==> config.mk <==
export PLATFORM = ihp-sg13g2
export DESIGN_NAME = seq_addsub
export DESIGN_NICKNAME = d
export VERILOG_FILES = /design/src/rtl/seq_addsub.sv
export SDC_FILE = /design/constraint.sdc
export NUM_CORES = 1
export LEC_CHECK = 0
export ABC_AREA = 0
export BUFFER_PORTS_ARGS = -buffer_cell sg13g2_buf_2
export CAP_MARGIN = 20
export CORE_ASPECT_RATIO = 1.2
export CORE_MARGIN = 20
export CORE_UTILIZATION = 40
export CTS_CLUSTER_SIZE = 4
export DETAILED_ROUTE_END_ITERATION = 12
export GPL_TIMING_DRIVEN = 1
export PLACE_DENSITY = 0.73
export SYNTH_ARGS = -nofsm -noshare
export SYNTH_HDL_FRONTEND = slang
export SYNTH_SLANG_ARGS = --single-unit
==> constraint.sdc <==
create_clock -name clk_i -period 1.5 [get_ports clk_i]
set_input_delay 0.075 -clock clk_i [delete_from_list [all_inputs] [get_ports clk_i]]
set_output_delay 0.075 -clock clk_i [all_outputs]
set_load 0.005 [all_outputs]
==> src/rtl/seq_addsub.sv <==
// seq_addsub: multi-cycle adder/subtractor for the calculator datapath.
// A WIDTH-bit operand pair is consumed CHUNK bits per clock, least
// significant chunk first, with the inter-chunk carry held in a register.
// Results and flags are registered and only change when an operation
// completes, so the display path never sees a partially built sum.

module seq_addsub #(
  parameter int WIDTH = 16,
  parameter int CHUNK = 4
) (
  input  logic             clk_i,
  input  logic             rst_i,
  input  logic             start_i,
  input  logic             sub_i,
  input  logic [WIDTH-1:0] a_i,
  input  logic [WIDTH-1:0] b_i,
  output logic             busy_o,
  output logic             done_o,
  output logic [WIDTH-1:0] s_o,
  output logic             c_o,
  output logic             ovf_o,
  output logic             zero_o
);

  localparam int NCHUNK = WIDTH / CHUNK;
  // A single-chunk configuration still needs a one-bit counter.
  localparam int CW = (NCHUNK > 1) ? $clog2(NCHUNK) : 1;
  localparam logic [CW-1:0] LAST_CHUNK = CW'(NCHUNK - 1);

  // Refuse to build a configuration that cannot split the word evenly.
  generate
    if (CHUNK < 1 || CHUNK > WIDTH || (WIDTH % CHUNK) != 0) begin : gBadChunk
      $error("seq_addsub: WIDTH must be a non-zero multiple of CHUNK");
    end
  endgenerate

  typedef enum logic [1:0] {
    IDLE = 2'd0,
    RUN  = 2'd1,
    DONE = 2'd2
  } state_t;

  state_t state_q;

  // Operand shift registers; the low chunk is always the one being added.
  logic [WIDTH-1:0] aOp_q;
  logic [WIDTH-1:0] bOp_q;
  logic [WIDTH-1:0] aOp_d;
  logic [WIDTH-1:0] bOp_d;

  // Result assembly register, filled from the MSB side one chunk at a time.
  logic [WIDTH-1:0] shift_q;
  logic [WIDTH-1:0] shift_d;

  logic             carry_q;
  logic [CW-1:0]    cnt_q;

  // Registered handshake and result outputs.
  logic             busy_q;
  logic             done_q;
  logic [WIDTH-1:0] s_q;
  logic             c_q;
  logic             ovf_q;
  logic             zero_q;

  // Chunk datapath signals.
  logic [CHUNK:0]        chunkFull;
  logic [CHUNK-1:0]      chunkSum;
  logic                  chunkCarry;
  logic                  msbCarryIn;
  logic                  ovf_d;
  logic                  zero_d;
  logic [WIDTH+CHUNK-1:0] shiftWide;
  logic [WIDTH+CHUNK-1:0] aWide;
  logic [WIDTH+CHUNK-1:0] bWide;

  // One chunk of ripple addition plus the shifted views of the operand and
  // result registers; the carry into the chunk MSB is recovered from the
  // sum bit, which keeps the overflow term correct for any CHUNK (even 1).
  always_comb begin
    chunkFull  = {1'b0, aOp_q[CHUNK-1:0]}
               + {1'b0, bOp_q[CHUNK-1:0]}
               + (CHUNK+1)'(carry_q);
    chunkSum   = chunkFull[CHUNK-1:0];
    chunkCarry = chunkFull[CHUNK];
    msbCarryIn = aOp_q[CHUNK-1] ^ bOp_q[CHUNK-1] ^ chunkSum[CHUNK-1];
    ovf_d      = msbCarryIn ^ chunkCarry;

    shiftWide  = {chunkSum, shift_q};
    shift_d    = shiftWide[WIDTH+CHUNK-1:CHUNK];

    aWide      = {{CHUNK{1'b0}}, aOp_q};
    bWide      = {{CHUNK{1'b0}}, bOp_q};
    aOp_d      = aWide[WIDTH+CHUNK-1:CHUNK];
    bOp_d      = bWide[WIDTH+CHUNK-1:CHUNK];

    zero_d     = ~|shift_d;
  end

  // Control FSM together with the operand, carry and result registers.
  always_ff @(posedge clk_i or posedge rst_i) begin
    if (rst_i) begin
      state_q <= IDLE;
      aOp_q   <= '0;
      bOp_q   <= '0;
      shift_q <= '0;
      carry_q <= 1'b0;
      cnt_q   <= '0;
      busy_q  <= 1'b0;
      done_q  <= 1'b0;
      s_q     <= '0;
      c_q     <= 1'b0;
      ovf_q   <= 1'b0;
      zero_q  <= 1'b0;
    end else begin
      unique case (state_q)
        IDLE, DONE: begin
          done_q <= 1'b0;
          if (start_i) begin
            aOp_q   <= a_i;
            bOp_q   <= sub_i ? ~b_i : b_i;
            carry_q <= sub_i;
            shift_q <= '0;
            cnt_q   <= '0;
            busy_q  <= 1'b1;
            state_q <= RUN;
          end else begin
            busy_q  <= 1'b0;
            state_q <= IDLE;
          end
        end

        RUN: begin
          aOp_q   <= aOp_d;
          bOp_q   <= bOp_d;
          shift_q <= shift_d;
          carry_q <= chunkCarry;
          if (cnt_q == LAST_CHUNK) begin
            s_q     <= shift_d;
            c_q     <= chunkCarry;
            ovf_q   <= ovf_d;
            zero_q  <= zero_d;
            busy_q  <= 1'b0;
            done_q  <= 1'b1;
            cnt_q   <= '0;
            state_q <= DONE;
          end else begin
            cnt_q   <= cnt_q + CW'(1);
          end
        end

        default: begin
          busy_q  <= 1'b0;
          done_q  <= 1'b0;
          state_q <= IDLE;
        end
      endcase
    end
  end

  assign busy_o = busy_q;
  assign done_o = done_q;
  assign s_o    = s_q;
  assign c_o    = c_q;
  assign ovf_o  = ovf_q;
  assign zero_o = zero_q;

endmodule

==> ihp-sg13g2_excerpts/config.mk <==
# From ihp-sg13g2/config.mk (excerpt)
# The design's config.mk overrides what is set with ?=.
export DONT_USE_CELLS += \
sg13g2_lgcp_1 \
sg13g2_sighold \
sg13g2_slgcp_1 \
sg13g2_dfrbp_2
export IO_PLACER_V ?= Metal2
export IO_PLACER_H ?= Metal3
export CORE_MARGIN ?= 17.5
export PLACE_DENSITY ?= 0.65
export MIN_ROUTING_LAYER    ?= Metal2
export MAX_ROUTING_LAYER    ?= Metal5
==> ihp-sg13g2_excerpts/tech.lef <==
# From ihp-sg13g2/lef/sg13g2_tech.lef (excerpt)
LAYER Metal1
  TYPE ROUTING ;
  DIRECTION HORIZONTAL ;
  PITCH 0.42 ;
  WIDTH 0.16 ;
END Metal1
LAYER Metal2
  TYPE ROUTING ;
  DIRECTION VERTICAL ;
  PITCH 0.48 ;
  WIDTH 0.20 ;
END Metal2
LAYER Metal3
  TYPE ROUTING ;
  DIRECTION HORIZONTAL ;
  PITCH 0.42 ;
  WIDTH 0.20 ;
END Metal3
LAYER Metal4
  TYPE ROUTING ;
  DIRECTION VERTICAL ;
  PITCH 0.48 ;
  WIDTH 0.20 ;
END Metal4
LAYER Metal5
  TYPE ROUTING ;
  DIRECTION HORIZONTAL ;
  PITCH 0.42 ;
  WIDTH 0.20 ;
END Metal5
# From ihp-sg13g2/lef/sg13g2_stdcell.lef (excerpt)
SITE CoreSite
  CLASS CORE ;
  SIZE 0.48 BY 3.78 ;
END CoreSite
==> ihp-sg13g2_excerpts/setRC.tcl <==
# From ihp-sg13g2/setRC.tcl (excerpt)
# kohm/um and pF/um, for estimates until the routed wires are extracted.
set_layer_rc -layer Metal2 -resistance 2.53519E-03 -capacitance 1.69121E-04
set_layer_rc -layer Metal3 -resistance 1.54329E-03 -capacitance 1.82832E-04
set_layer_rc -layer Metal4 -resistance 6.31424E-04 -capacitance 1.66454E-04
set_layer_rc -layer Metal5 -resistance 6.84051E-04 -capacitance 8.57431E-05
set_wire_rc -signal -resistance 2.07259E-03 -capacitance 1.73072E-04
set_wire_rc -clock -resistance 2.48603E-03 -capacitance 1.44812E-04
==> ihp-sg13g2_excerpts/cells.lib <==
/* An excerpt, not the whole library; the values are those that the flow read. It holds, for a
   selection of cell families, the type with the most instances after synthesis of the first run.
   Some cells of the worst setup path after synthesis of the first run are included. Some of that
   path's arcs have their delay table, with only the index points near the path's slews and loads.
   Where several tables fit an arc's edges, the slowest sets its delay; tables that set no delay on
   this path are left out. Other cells, attributes and tables are omitted. */
/* ihp-sg13g2/lib/sg13g2_stdcell_typ_1p20V_25C.lib */
library (sg13g2_stdcell_typ_1p20V_25C) {
  delay_model : table_lookup;
  capacitive_load_unit (1,pf);
  leakage_power_unit : "1pW";
  time_unit : "1ns";
  voltage_unit : "1V";
  input_threshold_pct_fall : 50;
  input_threshold_pct_rise : 50;
  nom_temperature : 25;
  nom_voltage : 1.2;
  output_threshold_pct_fall : 50;
  output_threshold_pct_rise : 50;
  slew_lower_threshold_pct_fall : 20;
  slew_lower_threshold_pct_rise : 20;
  slew_upper_threshold_pct_fall : 80;
  slew_upper_threshold_pct_rise : 80;
  operating_conditions (sg13g2_stdcell_typ_1p20V_25C) {
    process : 1;
    temperature : 25;
    voltage : 1.2;
  }
  lu_table_template (TIMING_DELAY_7x7ds1) {
    variable_1 : input_net_transition;
    variable_2 : total_output_net_capacitance;
  }
  cell (sg13g2_a21o_1) {
    area : 12.7008;
    pin (X) {
      direction : "output";
      function : "((A1*A2)+B1)";
      timing () {
        related_pin : "A2";
        timing_sense : positive_unate;
        timing_type : combinational;
        when : "!B1";
        cell_rise (TIMING_DELAY_7x7ds1) {
          index_1 ("0.0186, 0.0966");
          index_2 ("0.001, 0.0234");
          values ( \
            "0.0846909, 0.155278", \
            "0.117911, 0.188922" \
          );
        }
      }
    }
    pin (A1) {
      direction : "input";
      capacitance : 0.00271758;
    }
    pin (A2) {
      direction : "input";
      capacitance : 0.00280734;
    }
    pin (B1) {
      direction : "input";
      capacitance : 0.00263163;
    }
  }
  cell (sg13g2_a22oi_1) {
    area : 10.8486;
    cell_leakage_power : 138.865;
    pin (Y) {
      direction : "output";
      function : "!((A1*A2)+(B1*B2))";
    }
    pin (A1) {
      direction : "input";
      capacitance : 0.00310361;
    }
    pin (A2) {
      direction : "input";
      capacitance : 0.00309569;
    }
    pin (B1) {
      direction : "input";
      capacitance : 0.00303787;
    }
    pin (B2) {
      direction : "input";
      capacitance : 0.00301539;
    }
  }
  cell (sg13g2_and3_1) {
    area : 12.7008;
    pin (X) {
      direction : "output";
      function : "(A*B*C)";
      timing () {
        related_pin : "C";
        timing_sense : positive_unate;
        timing_type : combinational;
        cell_rise (TIMING_DELAY_7x7ds1) {
          index_1 ("0.0966, 0.174, 0.3294");
          index_2 ("0.001, 0.0234");
          values ( \
            "0.132, 0.208011", \
            "0.152779, 0.230248", \
            "0.18448, 0.264937" \
          );
        }
      }
    }
    pin (A) {
      direction : "input";
      capacitance : 0.00253572;
    }
    pin (B) {
      direction : "input";
      capacitance : 0.00251441;
    }
    pin (C) {
      direction : "input";
      capacitance : 0.00252248;
    }
  }
  cell (sg13g2_buf_2) {
    area : 9.072;
    pin (X) {
      direction : "output";
      function : "A";
      timing () {
        related_pin : "A";
        timing_sense : positive_unate;
        timing_type : combinational;
        cell_rise (TIMING_DELAY_7x7ds1) {
          index_1 ("0.0186, 0.0966");
          index_2 ("0.001, 0.0468");
          values ( \
            "0.0560683, 0.126202", \
            "0.0935084, 0.164723" \
          );
        }
      }
    }
    pin (A) {
      direction : "input";
      capacitance : 0.00261926;
    }
  }
  cell (sg13g2_dfrbpq_1) {
    area : 48.9888;
    cell_leakage_power : 510.516;
    pin (Q) {
      direction : "output";
      function : "IQ";
      timing () {
        related_pin : "CLK";
        timing_sense : non_unate;
        timing_type : rising_edge;
        cell_rise (TIMING_DELAY_7x7ds1) {
          index_1 ("0.0186, 0.0966, 0.174");
          index_2 ("0.001, 0.0234");
          values ( \
            "0.156312, 0.221556", \
            "0.193883, 0.259702", \
            "0.219552, 0.28525" \
          );
        }
      }
    }
    pin (CLK) {
      direction : "input";
      capacitance : 0.00276968;
    }
    pin (D) {
      direction : "input";
      capacitance : 0.00141962;
    }
    pin (RESET_B) {
      direction : "input";
      capacitance : 0.00508666;
    }
    ff (IQ,IQN) {
      clear : "RESET_B'";
      clocked_on : "CLK";
      next_state : "D";
    }
  }
  cell (sg13g2_nand2_1) {
    area : 7.2576;
    cell_leakage_power : 81.2456;
    pin (Y) {
      direction : "output";
      function : "!(A*B)";
    }
    pin (A) {
      direction : "input";
      capacitance : 0.00288593;
    }
    pin (B) {
      direction : "input";
      capacitance : 0.00297812;
    }
  }
  cell (sg13g2_nand3_1) {
    area : 9.072;
    pin (Y) {
      direction : "output";
      function : "!(A*B*C)";
      timing () {
        related_pin : "C";
        timing_sense : negative_unate;
        timing_type : combinational;
        cell_fall (TIMING_DELAY_7x7ds1) {
          index_1 ("0.0186, 0.0966");
          index_2 ("0.001, 0.0234");
          values ( \
            "0.0571511, 0.192513", \
            "0.0828929, 0.223763" \
          );
        }
      }
    }
    pin (A) {
      direction : "input";
      capacitance : 0.00287977;
    }
    pin (B) {
      direction : "input";
      capacitance : 0.00300949;
    }
    pin (C) {
      direction : "input";
      capacitance : 0.00297917;
    }
  }
  cell (sg13g2_nor2b_1) {
    area : 9.072;
    pin (Y) {
      direction : "output";
      function : "!(A+!B_N)";
      timing () {
        related_pin : "B_N";
        timing_sense : positive_unate;
        timing_type : combinational;
        cell_rise (TIMING_DELAY_7x7ds1) {
          index_1 ("0.0186, 0.0966");
          index_2 ("0.001, 0.0234, 0.039");
          values ( \
            "0.0718906, 0.203199, 0.292994", \
            "0.105429, 0.236985, 0.327056" \
          );
        }
      }
    }
    pin (A) {
      direction : "input";
      capacitance : 0.00292348;
    }
    pin (B_N) {
      direction : "input";
      capacitance : 0.00226593;
    }
  }
  cell (sg13g2_xor2_1) {
    area : 14.5152;
    cell_leakage_power : 184.817;
    pin (X) {
      direction : "output";
      function : "(A^B)";
    }
    pin (A) {
      direction : "input";
      capacitance : 0.00574527;
    }
    pin (B) {
      direction : "input";
      capacitance : 0.00513561;
    }
  }
}
; Word-level counts from Yosys, hierarchy flattened
; Cells that the tools add are included.
[word_totals]
out_inout_bits = 21
regBits = 74
[op_classes]
addsub = 3
n_mux = 20
bitwise = 4
n_eq_ne = 5
reduce_logical = 7
[ops]
columns = cell, n
row1 = 16-bit case mux with 2 select lines, 3
row2 = 16-bit 2-to-1 mux, 4
row3 = 16-bit inverter, 1
row4 = 16-bit OR reduction, 1
row5 = 2-bit case mux with 2 select lines, 2
row6 = 1-bit 2-to-1 mux, 6
row7 = 2-bit 2-to-1 mux, 3
row8 = 4-bit by 4-bit adder with 5-bit output, 1
row9 = 5-bit by 1-bit adder with 5-bit output, 1
row10 = "2-bit equality test, second input constant", 2
row11 = "2-bit inequality test, second input constant", 2
row12 = 1-bit case mux with 2 select lines, 2
row13 = 2-bit AND reduction, 2
row14 = 1-bit bitwise XOR, 3
row15 = "2-bit by 1-bit adder with 2-bit output, second input constant", 1
row16 = "2-bit by 1-bit equality test with 1-bit output, second input constant", 1
row17 = 2-bit logical NOT, 1
row18 = 2-bit nonzero test, 1
row19 = 2-bit OR reduction, 1
row20 = 1-bit logical NOT, 1

; Depth between registers and ports, before layout
; Gate-level depths: netlist of the first run.
[logic_depth]
word_depth = 4
mapped_depth = 7

; Worst setup path after synthesis of the first run
; Ideal clock, no wire load.
[synth_timing]
kind = register to register
start = register busy_o (netlist name)
end = register zero_q (netlist: zero_o)
required_time_ns = 1.383
setup_time_ns = 0.117
stages_incl_launch_ff = 7
period_less_slack_ns = 1.068
path_slack_ns = 0.432
arrival_ns = 0.950
cell_sequence = dfrbpq_1 > nor2b_1 > buf_2 > nand3_1 > nor4_1 > and3_1 > a21o_1
[synth_lines]
columns = item, line_no
row1 = to (signal assigned), 142  ; zero_q <= zero_d;
row2 = to (decl), 64  ; logic zero_q;

; The excerpt's cells in the synthesized netlist of the first run
[synth_cells_by_type]
columns = lib_cell, n, total_area_um2
row1 = dfrbpq_1, 68, 3331.2
row2 = nand2_1, 60, 435.5
row3 = a22oi_1, 43, 466.5
row4 = xor2_1, 19, 275.8
row5 = buf_2, 5, 45.4
row6 = a21o_1, 3, 38.1
row7 = nand3_1, 2, 18.1
row8 = nor2b_1, 2, 18.1
row9 = and3_1, 1, 12.7
row10 = other types (16), 85, 858.2
row11 = all cells, 288, 5499.6

; Cell delays on the worst setup path before layout of the first run
; Ideal clock, no wire load.
[synth_path_start]
kind = register to register
launch_clk_at_ns = 0.0000
[synth_path_arcs]
columns = lib_cell, arc, edge_in_out, input_slew_ns, output_load_pF, arc_delay_ns, t_out_ns
row1 = dfrbpq_1, CLK->Q, rise->rise, 0.0000, 0.0134, 0.1835, 0.1835
row2 = nor2b_1, B_N->Y, rise->rise, 0.0649, 0.0027, 0.1016, 0.2851
row3 = buf_2, A->X, rise->rise, 0.0454, 0.0287, 0.1115, 0.3966
row4 = nand3_1, C->Y, rise->fall, 0.0694, 0.0133, 0.1503, 0.5469
row5 = nor4_1, A->Y, fall->rise, 0.1364, 0.0026, 0.1687, 0.7156
row6 = and3_1, C->X, rise->rise, 0.1107, 0.0028, 0.1421, 0.8577
row7 = a21o_1, A2->X, rise->rise, 0.0338, 0.0014, 0.0925, 0.9502
[synth_capture]
arrival_ns = 0.9502
required_time_ns = 1.3826
path_slack_ns = 0.4325

==> flow_summary.yaml, run 1 <==
status:
  status: "finished with violations"
  violations: "fanout limit"
timing:
  clock_skew_ps: 4.14
  fmax_ghz: 0.836
  worst_pin_slew_ps: 252
  drv_fanout: 1
  fin_ws_ps: 304
  drv_slew: 0
  final-hold-violation-count: 0
  period_minus_slack_ps: 1200
  rsz0062_at_grt: "no"
  fin_crit_sh_pct: 79.7
  setup_viol: 0
  tns_ps: 0
  max-slew-margin-rel_pct: 89.9
detailed_routing:
  vias_per_cell: 5.60
  metal2_length_mm: 5.70
  wl_metal3_mm: 4.03
  drtPass1Iterations: 4
  wl_per_cell_um: 23.4
  drtIter0Drc: 110
  num_vias: 2351
  antenna_left: 0
  wl_metal4_um: 86
  drc: 0
  drt-total-wl_mm: 9.81
clock_network:
  clk_pin_slew_ps: 30
  clock_latency_ps: 330
  cts_htree_levels: 4
  numCtsBuffers: 17
  post_cts_resized: 0
  clockBufferDepth: 2
  root_buffer: "buf_4"
  cts.sinks: 68
  cts_tree: "built"
worst_setup_path:
  cp.depth: 6
  startpoint: "busy_o$_DFFE_PP0P_"
  critPathKind: "flop to flop"
  critical_path.slowest_cell: "dfrbpq_1"
  crit_family: "buffers and inverters"
  timing.rr.start: "busy_o$_DFFE_PP0P_"
  critPathBufInv: 3
  end_kind: "flop"
  crit_chain: "nor2b_1 > buf_1 > buf_1 > buf_1 > nand3_1 > nand2_1"
  crit_required_ps: 1700
  r2r_slack_ps: 300
  cp-endpoint: "carry_q$_DFFE_PP0P_"
  r2r-end: "carry_q$_DFFE_PP0P_"
  slowest_delay_ps: 200
  cp_common_cell: "buf_1"
  crit_path_start_kind: "flop"
  cp.arrival_ps: 1400
  r2r_cells: 6
  crit_fanout: 7
synth:
  yosysSeqAreaShare_pct: 60.6
  synthCells: 288
  yosys_warnings: 1
  syn_nets: 324
  syn_area_mm2: 0.00550
  ys_types: 25
  ys_seq_elements: 68
  synth.avg_cell_area_um2: 19.1
die:
  start_util_pct: 41.4
  taps: 0
  coreArea_mm2: 0.0133
  io_pins: 57
  die_y_um: 168
  die_w_um: 147
  core.rowCount: 33
  fp.dieArea_mm2: 0.0248
placement:
  gp_congestion: 0.506
  post-dp-hpwl_mm: 7.42
  post-place-ws_ps: 306
  numPortBuffers: 56
finish:
  seqCellArea_mm2: 0.00333
  drive_gt1_share_pct: 17.6
  nets: 446
  fillers: 728
  multi_input_area_mm2: 0.00191
  syn_to_final_growth_pct: 27.7
  num_antenna_cells: 0
power:
  p_leak_uw: 0.439
  seqPwrFrac_pct: 56.2
  pwr-share-clk_pct: 19.0
  combPwrFrac_pct: 24.9
  p_sw_uw: 1760
  p_int_uw: 5210
  netSwitchingFraction_pct: 25.3
  ir_drop_mv: 11.0
  p_per_area_mw_per_mm2: 991
worst_hold_path:
  min_path_type: "primary input to asynchronous set/reset pin"
global_route:
  grt_pass1_vias: 2452
  grt_pass1_wl_mm: 15.4
  antenna_found_initial: 0
  grt.total_usage_pct: 5.52
  grt_max_degree: 17
  overflow: 0
flow_run:
  drv_cap: 0
==> kinds of logic after synthesis <==
| family | Yosys count | share of synthesized area, % |
|---|---|---|
| simple gates | 80 | 11.3 |
| compound gates | 65 | 12.4 |
| flops | 68 | 60.6 |
| buf+inv | 37 | 4.72 |
| xor+xnor | 24 | 6.33 |
| mux | 14 | 4.62 |
==> synth_stat cells <==
master	instances	share of area, %
a21o_1	3	0.69
a21oi_1	5	0.82
a221oi_1	1	0.26
a22oi_1	43	8.5
and2_1	1	0.16
and3_1	1	0.23
buf_1	11	1.5
buf_2	5	0.82
buf_8	1	0.43
dfrbpq_1	68	61
inv_1	19	1.9
inv_2	1	0.13
mux2_1	14	4.6
nand2_1	60	7.9
nand2b_1	1	0.16
nand3_1	2	0.33
nor2_1	6	0.79
nor2b_1	2	0.33
nor4_1	3	0.59
o21ai_1	13	2.1
or2_1	2	0.33
or3_1	1	0.23
or4_1	1	0.26
xnor2_1	5	1.3
xor2_1	19	5.0
==> power by group through the flow <==
| stage | Combinational, uW | Sequential [uW] | Clock, uW |
|---|---|---|---|
| after floorplan | 1200 | 3850 | 0 |
| after global placement | 1650 | 3920 | 0 |
| after detailed placement | 1700 | 3950 | 0 |
| after CTS | 1750 | 3920 | 1360 |
| after global routing | 1940 | 3980 | 1430 |
| final | 1730 | 3910 | 1320 |
==> how the worst min path moves through the flow <==
| stage | endpoint | slack, ps | cells after the start | startpoint |
|---|---|---|---|---|
| after floorplan | aOp_q[0]$_DFFE_PP0P_ | 200 | 2 | a_i[0] |
| after global placement | aOp_q[5]$_DFFE_PP0P_ | 260 | 3 | a_i[5] |
| after detailed placement | aOp_q[0]$_DFFE_PP0P_ | 270 | 3 | a_i[0] |
| after CTS | bOp_q[1]$_DFFE_PP0P_ | 0.3 | 4 | b_i[1] |
| after global routing | bOp_q[9]$_DFFE_PP0P_ | 6 | 4 | b_i[9] |
| final | shift_q[9]$_DFFE_PP0P_ | 20 | 2 | rst_i |
==> through the flow <==
step                      hold WS, ps  cell area, um^2  util [%]  instances  total power, uW
after CTS                       0.329             7010      52.7        419             7030
after detailed placement          266             6130      46.1        364             5650
after global routing             5.75             7030      52.9        420             7360
after floorplan                   198             5500         -        288             5040
after global placement            264             6130      46.1        364             5570
final                            16.5             7030      52.9        420             6970
==> layout by cell type (no fill, tap or decap), types with 2 or more instances in the layout <==
cell type	count
nand2_1	60
mux2_1	14
nor2_1	6
xor2_1	19
or2_1	2
dlygate4sd3_1	27
nand3_1	2
nor4_1	3
xnor2_1	5
a22oi_1	43
dfrbpq_1	68
buf_1	37
o21ai_1	13
inv_1	31
a21o_1	3
nor2b_1	2
buf_8	16
a21oi_1	5
buf_2	56
==> routing by layer <==
layer | global-route usage [%] | vias up | share of wire [%]
Metal1 | - | 1294 | -
Metal4 | 0 | 0 | 0.88
Metal5 | 0 | - | 0
Metal3 | 8.14 | 24 | 41
Metal2 | 14.8 | 1033 | 58
==> layout make-up <==
class / count / area share, %
Clock buffer: 17 / 5.58
Clock inverter: 12 / 0.930
Timing Repair Buffer: 120 / 17.3
Multi-Input combinational cell: 183 / 27.2
Inverter: 20 / 1.58
Sequential cell: 68 / 47.4
==> registers in the layout (all words and copies together) (netlist names), 2 cells and up <==
name,cells
cnt_q,2
s_o,16
bOp_q,16
shift_q,12
aOp_q,16
==> what timing repair did <==
| action | in CTS | in global routing |
|---|---|---|
| endpoints found under the setup margin | 0 | 0 |
| setup buffers | 0 | 0 |
| hold buffers | 26 | 1 |
| endpoints found under the hold margin | 26 | 1 |
No activity file was read; power rests on OpenSTA's default activity.
==> inputs of run 2 (changes only) <==
--- a/config.mk
+++ b/config.mk
@@ -5,7 +5,7 @@
 export SDC_FILE = /design/constraint.sdc
 export NUM_CORES = 1
 export LEC_CHECK = 0
-export ABC_AREA = 0
+export ABC_AREA = 1
 export BUFFER_PORTS_ARGS = -buffer_cell sg13g2_buf_2
 export CAP_MARGIN = 20
 export CORE_ASPECT_RATIO = 1.2
@@ -14,7 +14,7 @@
 export CTS_CLUSTER_SIZE = 4
 export DETAILED_ROUTE_END_ITERATION = 12
 export GPL_TIMING_DRIVEN = 1
-export PLACE_DENSITY = 0.73
+export PLACE_DENSITY = 0.7
 export SYNTH_ARGS = -nofsm -noshare
 export SYNTH_HDL_FRONTEND = slang
 export SYNTH_SLANG_ARGS = --single-unit
==> constraint.sdc (replaced) <==
create_clock -name clk_i -period 1.14 [get_ports clk_i]
set_input_delay 0.057 -clock clk_i [delete_from_list [all_inputs] [get_ports clk_i]]
set_output_delay 0.057 -clock clk_i [all_outputs]
set_load 0.005 [all_outputs]
==> run 2 against run 1 <==
Compared with the run above:
- the flow still finishes with violations (fanout limit)
- setup slack worse by 200 ps
- critical path type unchanged
- critical endpoint is now bOp_q[7]$_DFFE_PP0P_
- routed wire length increased by 13%
- core utilization is 1.6 points higher
- register-to-register slack worse by 200 ps
- cell area rose by 3.9%
- clock-buffer cell count unchanged
- first-iteration DRC count up 25%
==> flow_summary.yaml, run 2 <==
status:
  status: "finished with violations"
  violations: "fanout limit"
worst_setup_path:
  r2r_slack_ps: 100
  cp.arrival_ps: 1250
  critPathKind: "flop to flop"
  slowest_delay_ps: 210
  r2r-end: "bOp_q[7]$_DFFE_PP0P_"
  crit_path_start_kind: "flop"
  timing.rr.start: "busy_o$_DFFE_PP0P_"
  critPathBufInv: 2
  end_kind: "flop"
  crit_required_ps: 1360
  crit_chain: "nor2b_2 > inv_1 > buf_1 > a21oi_1 > o21ai_1 > nand3_1"
  critical_path.slowest_cell: "dfrbpq_1"
  crit_fanout: 8
  r2r_cells: 6
  crit_family: "buffers and inverters"
clock_network:
  numCtsBuffers: 17
  cts.sinks: 68
  cts_tree: "built"
  cts_setup_buffers: 0
  cts_htree_levels: 4
  clock_latency_ps: 330
  clockBufferDepth: 2
  clk_pin_slew_ps: 30
  root_buffer: "buf_4"
finish:
  stdcell_count: 479
  syn_to_final_growth_pct: 30.2
  final_area_mm2: 0.00730
  fillers: 732
  mostFrequentLayoutCell: "nand2_1"
  nets: 505
  drive_gt1_share_pct: 20.3
  layout_common_cells: "80 x nand2_1, 68 x dfrbpq_1, 67 x buf_2"
  num_antenna_cells: 0
  utilization_pct: 54.4
timing:
  tns_ps: 0
  rsz0062_at_grt: "no"
  period_minus_slack_ps: 1040
  drv_slew: 0
  max-slew-margin-rel_pct: 91.3
  fin_ws_ps: 104
  setup_viol: 0
  fmax_ghz: 0.966
  fin_crit_sh_pct: 90.8
  clock_skew_ps: 5.52
  worst_pin_slew_ps: 218
  final-hold-violation-count: 0
  drv_fanout: 1
worst_hold_path:
  hold_depth: 4
  min_path_type: "primary input to flop"
  hp-start: "start_i"
  whs_endpoint: "carry_q$_DFFE_PP0P_"
global_route:
  grt_max_degree: 17
  overflow: 0
  antenna_found_initial: 0
  grt_pass1_wl_mm: 17.6
  grt.total_usage_pct: 6.35
  grt_pass1_vias: 2836
die:
  die_y_um: 170
  start_util_pct: 41.8
  fp.dieArea_mm2: 0.0251
  taps: 0
  coreArea_mm2: 0.0134
  die_w_um: 148
  core.rowCount: 33
  io_pins: 57
placement:
  numPortBuffers: 56
  gp_congestion: 0.516
  post-dp-hpwl_mm: 8.17
  placed_cell_area_mm2: 0.00628
  place_inst: 416
  post-place-ws_ps: 79.8
detailed_routing:
  drc: 0
  wl_per_cell_um: 23.2
  drtPass1Iterations: 4
  drt-total-wl_mm: 11.1
  antenna_left: 0
  vias_per_cell: 5.55
  drtIter0Drc: 137
  num_vias: 2660
synth:
  synth_ff_type: "dfrbpq_1"
  netlist.area_leader.share_pct: 59.4
  yosysSeqAreaShare_pct: 59.4
  synth_compound_area_share_pct: 13.8
  yosys.area.top_type: "dfrbpq_1"
  synth-simple-area-share_pct: 17.4
  synth_comb_area_leader: "simple AND/OR/NAND/NOR gates"
  muxShareOfSynthArea_pct: 0.971
  syn_nets: 370
  synthXorXnorAreaFrac_pct: 2.33
  syn_area_mm2: 0.00561
  ys_types: 23
  yosysMostFrequentCell: "nand2_1"
  ys_seq_elements: 68
  synth.avg_cell_area_um2: 16.8
  synth_common_cells: "80 x nand2_1, 68 x dfrbpq_1, 53 x o21ai_1"
  yosys_warnings: 1
  synthCells: 334
  yosys-top-cells-area: "dfrbpq_1 59%, nand2_1 10%, o21ai_1 8.6%"
power:
  ir_drop_mv: 16.5
  p_leak_uw: 0.433
  p_per_area_mw_per_mm2: 1290
flow_run:
  drv_cap: 0
-- run 2: changes by cell type in the layout (fill, tap and decap cells not counted), sizes merged, moves of 6 or more --
cell,delta
o21ai,+40
dlygate4sd3,+7
buf,+6
nand3,+17
nor2,+9
a22oi,-30
xor2,-16
mux2,-11
a21oi,+12
nand2,+24
inv,+11
-- run 2: cells by family (layout without fill, tap and decap cells) --
group,count (synthesis),count (layout)
compound gates,83,83
buf+inv,48,193
simple gates,123,123
flops,68,68
mux,3,3
xor+xnor,9,9
-- run 2: layout make-up --
| class | count | area [um^2] | area share, % |
|---|---|---|---|
| timing repair buffer | 133 | 1400 | 19.1 |
| clock buffer | 17 | 392 | 5.37 |
| clock inverter | 12 | 65.3 | 0.895 |
| sequential | 68 | 3330 | 45.6 |
| multi-input combinational | 218 | 1940 | 26.6 |
| inverter | 31 | 178 | 2.44 |
-- run 2: repair_timing --
item / in CTS / in global routing
hold endpoints to repair: 35 / 0
setup endpoints to repair: 0 / 12
hold buffers: 34 / 0
resized for setup: 0 / 3
-- run 2: worst min-delay path, stage by stage --
cell and delay, ps:
buf_2 60, nor2b_2 110, a22oi_1 100, nand2_1 60
-- run 2: power by group --
group          switching, uW  total (uW)  internal (uW)
Clock                    668        1760           1090
Sequential               378        5090           4710
Combinational           1490        2560           1070
Total                   2540        9410           6870
-- run 2: per-layer routing --
| layer | vias to the layer above | wire, um | GRT usage (%) |
|---|---|---|---|
| Metal5 | - | 0 | 0 |
| Metal3 | 26 | 4900 | 10.1 |
| Metal1 | 1431 | - | - |
| Metal2 | 1203 | 6110 | 16.0 |
| Metal4 | 0 | 107 | 0 |
-- run 2: worst max-delay path by stage --
stage	startpoint	to	slack, ps	cells past startpoint
4_1_cts	busy_o$_DFFE_PP0P_	shift_q[15]$_DFFE_PP0P_	70	6
5_1_grt	busy_o$_DFFE_PP0P_	bOp_q[10]$_DFFE_PP0P_	0.6	6
3_3_place_gp	busy_o$_DFFE_PP0P_	aOp_q[10]$_DFFE_PP0P_	130	6
3_5_place_dp	busy_o$_DFFE_PP0P_	shift_q[15]$_DFFE_PP0P_	80	6
6_report	busy_o$_DFFE_PP0P_	bOp_q[7]$_DFFE_PP0P_	100	6
2_1_floorplan	carry_q$_DFFE_PP0P_	carry_q$_DFFE_PP0P_	280	10
-- run 2: per-stage QoR --
step / total power (uW) / hold WS (ps)
after floorplan: 6730 / 167
after global placement: 7510 / 233
after detailed placement: 7620 / 235
after CTS: 9470 / 48.5
after global routing: 9980 / 84.1
final: 9410 / 72.5
==> inputs of run 3 (changes only) <==
--- a/config.mk
+++ b/config.mk
@@ -11,10 +11,12 @@
 export CORE_ASPECT_RATIO = 1.2
 export CORE_MARGIN = 20
 export CORE_UTILIZATION = 40
+export CTS_CLUSTER_DIAMETER = 80
 export CTS_CLUSTER_SIZE = 4
 export DETAILED_ROUTE_END_ITERATION = 12
 export GPL_TIMING_DRIVEN = 1
-export PLACE_DENSITY = 0.7
+export PLACE_DENSITY = 0.73
+export SLEW_MARGIN = 30
 export SYNTH_ARGS = -nofsm -noshare
 export SYNTH_HDL_FRONTEND = slang
 export SYNTH_SLANG_ARGS = --single-unit
==> constraint.sdc (replaced) <==
create_clock -name clk_i -period 0.9 [get_ports clk_i]
set_input_delay 0.045 -clock clk_i [delete_from_list [all_inputs] [get_ports clk_i]]
set_output_delay 0.045 -clock clk_i [all_outputs]
set_load 0.005 [all_outputs]
==> run 3 against run 2 <==
Compared with the run above:
- the flow finishes with violations (fanout limit, setup timing)
- routed wire length is 13% higher
- setup slack worse by 160 ps
- sequential share of layout area is 4.9 points lower
- combinational power is 96% higher
- register-to-register slack worse by 160 ps
- clock skew is 2.1 ps lower
- worst hold slack better by 61 ps
- flip-flop and latch count stayed put
- clock power is 27% higher
- via count is 10% higher
- sequential power is 27% higher
- cell area is 12% higher
==> flow_summary.yaml, run 3 (same netlist as run 2, synthesis figures left out) <==
timing:
  final-hold-violation-count: 0
  period_minus_slack_ps: 956
  fin_ws_ps: -56.1
  drv_slew: 0
  max-slew-margin-rel_pct: 90.8
  worst_pin_slew_ps: 231
  rsz0062_at_grt: "yes"
  fmax_ghz: 1.05
  clock_skew_ps: 3.40
  fin_crit_sh_pct: 106
  tns_ps: -694
  setup_viol: 31
  drv_fanout: 1
finish:
  mostFrequentLayoutCell: "buf_2"
  num_antenna_cells: 0
  drive_gt1_share_pct: 30.3
  fillers: 662
  syn_to_final_growth_pct: 46.0
  nets: 547
  layout_common_cells: "67 x buf_2, 65 x dfrbpq_1, 58 x nand2_1"
global_route:
  grt_pass1_vias: 2968
  grt_pass1_wl_mm: 18.4
  overflow: 0
  grt.total_usage_pct: 6.63
  grt_max_degree: 17
  antenna_found_initial: 0
detailed_routing:
  vias_per_cell: 5.61
  wl_metal3_mm: 5.07
  drtPass1Iterations: 4
  drtIter0Drc: 169
  metal2_length_mm: 6.98
  wl_metal4_um: 530
  antenna_left: 0
  num_vias: 2925
  drt-total-wl_mm: 12.6
  drc: 0
  wl_per_cell_um: 24.1
die:
  die_y_um: 170
  fp.dieArea_mm2: 0.0251
  start_util_pct: 41.8
  die_w_um: 148
  core.rowCount: 33
  taps: 0
  coreArea_mm2: 0.0134
  io_pins: 57
clock_network:
  cts.sinks: 68
  clk_pin_slew_ps: 30
  cts_htree_levels: 4
  clockBufferDepth: 2
  clock_latency_ps: 330
  numCtsBuffers: 17
  cts_tree: "built"
  root_buffer: "buf_4"
worst_setup_path:
  end_kind: "flop"
  cp.arrival_ps: 1180
  critPathKind: "flop to flop"
  crit_path_start_kind: "flop"
  r2r_cells: 8
  crit_required_ps: 1120
  crit_fanout: 8
placement:
  post-place-ws_ps: -64.4
  gp_congestion: 0.511
  post-dp-hpwl_mm: 8.47
  numPortBuffers: 56
flow_run:
  drv_cap: 0
status:
  violations: "fanout limit, setup timing"
  status: "finished with violations"
power:
  p_leak_uw: 0.400
  ir_drop_mv: 49.1
  p_per_area_mw_per_mm2: 1670
worst_hold_path:
  hold_depth: 4
  min_path_type: "primary input to flop"
-- run 3: power breakdown --
part | switching, uW | internal [uW]
registers | 463 | 5980
logic | 2440 | 2570
clock network | 850 | 1380
-- run 3: what timing repair did --
| action | 4_1_cts | 5_1_grt |
|---|---|---|
| gates cloned | 0 | 0 |
| pin swaps | 5 | 15 |
| hold buffers | 33 | 0 |
| endpoints found under the setup margin | 58 | 62 |
| setup buffers | 6 | 10 |
| resized for setup | 13 | 61 |
| endpoints found under the hold margin | 33 | 0 |
-- run 3: per-layer routing --
| layer | up-vias | global-route usage (%) | share of wire [%] |
|---|---|---|---|
| Metal5 | - | 0 | 0 |
| Metal4 | 0 | 0.111 | 4.2 |
| Metal3 | 71 | 10.0 | 40 |
| Metal2 | 1333 | 17.3 | 56 |
| Metal1 | 1521 | - | - |
-- run 3: worst max-delay path, cell delays in order, from the launching register on --
cell and delay, ps:
dfrbpq_2 190, buf_8 80, nor2b_2 90, nor2_2 90, buf_2 100, buf_8 80, buf_8 80, a22oi_1 70
nand2_1 60
-- run 3: final timing paths --
kind | start | endpoint | slack [ps]
worst min-delay path | sub_i | bOp_q[14]$_DFFE_PP0P_ | 130
max in group asynchronous | rst_i | s_o[0]$_DFFE_PP0P_ | 190
worst min register to register | s_o[11]$_DFFE_PP0P_ | s_o[11]$_DFFE_PP0P_ | 290
worst max register to register | busy_o$_DFFE_PP0P_ | carry_q$_DFFE_PP0P_ | -60
worst max-delay path | busy_o$_DFFE_PP0P_ | carry_q$_DFFE_PP0P_ | -60
min in group asynchronous | rst_i | bOp_q[4]$_DFFE_PP0P_ | 350
-- run 3: metrics by stage --
stage	instances	power (uW)	hold slack [ps]	utilization (%)	cell area [um^2]
floorplan	334	8520	155	-	5610
global placement	444	10100	221	49.4	6620
detailed placement	444	10300	225	49.4	6620
CTS	512	12800	85.0	57.4	7700
global route	521	14400	122	61.0	8190
finish	521	13700	134	61.0	8190
-- run 3: layout make-up --
type                       count  area, um^2  area share, %
inverter                      31         196           2.39
clock inverter                12        65.3          0.798
timing repair buffer         175        2110           25.7
multi-input combinational    218        2090           25.5
sequential                    68        3340           40.8
clock buffer                  17         392           4.79
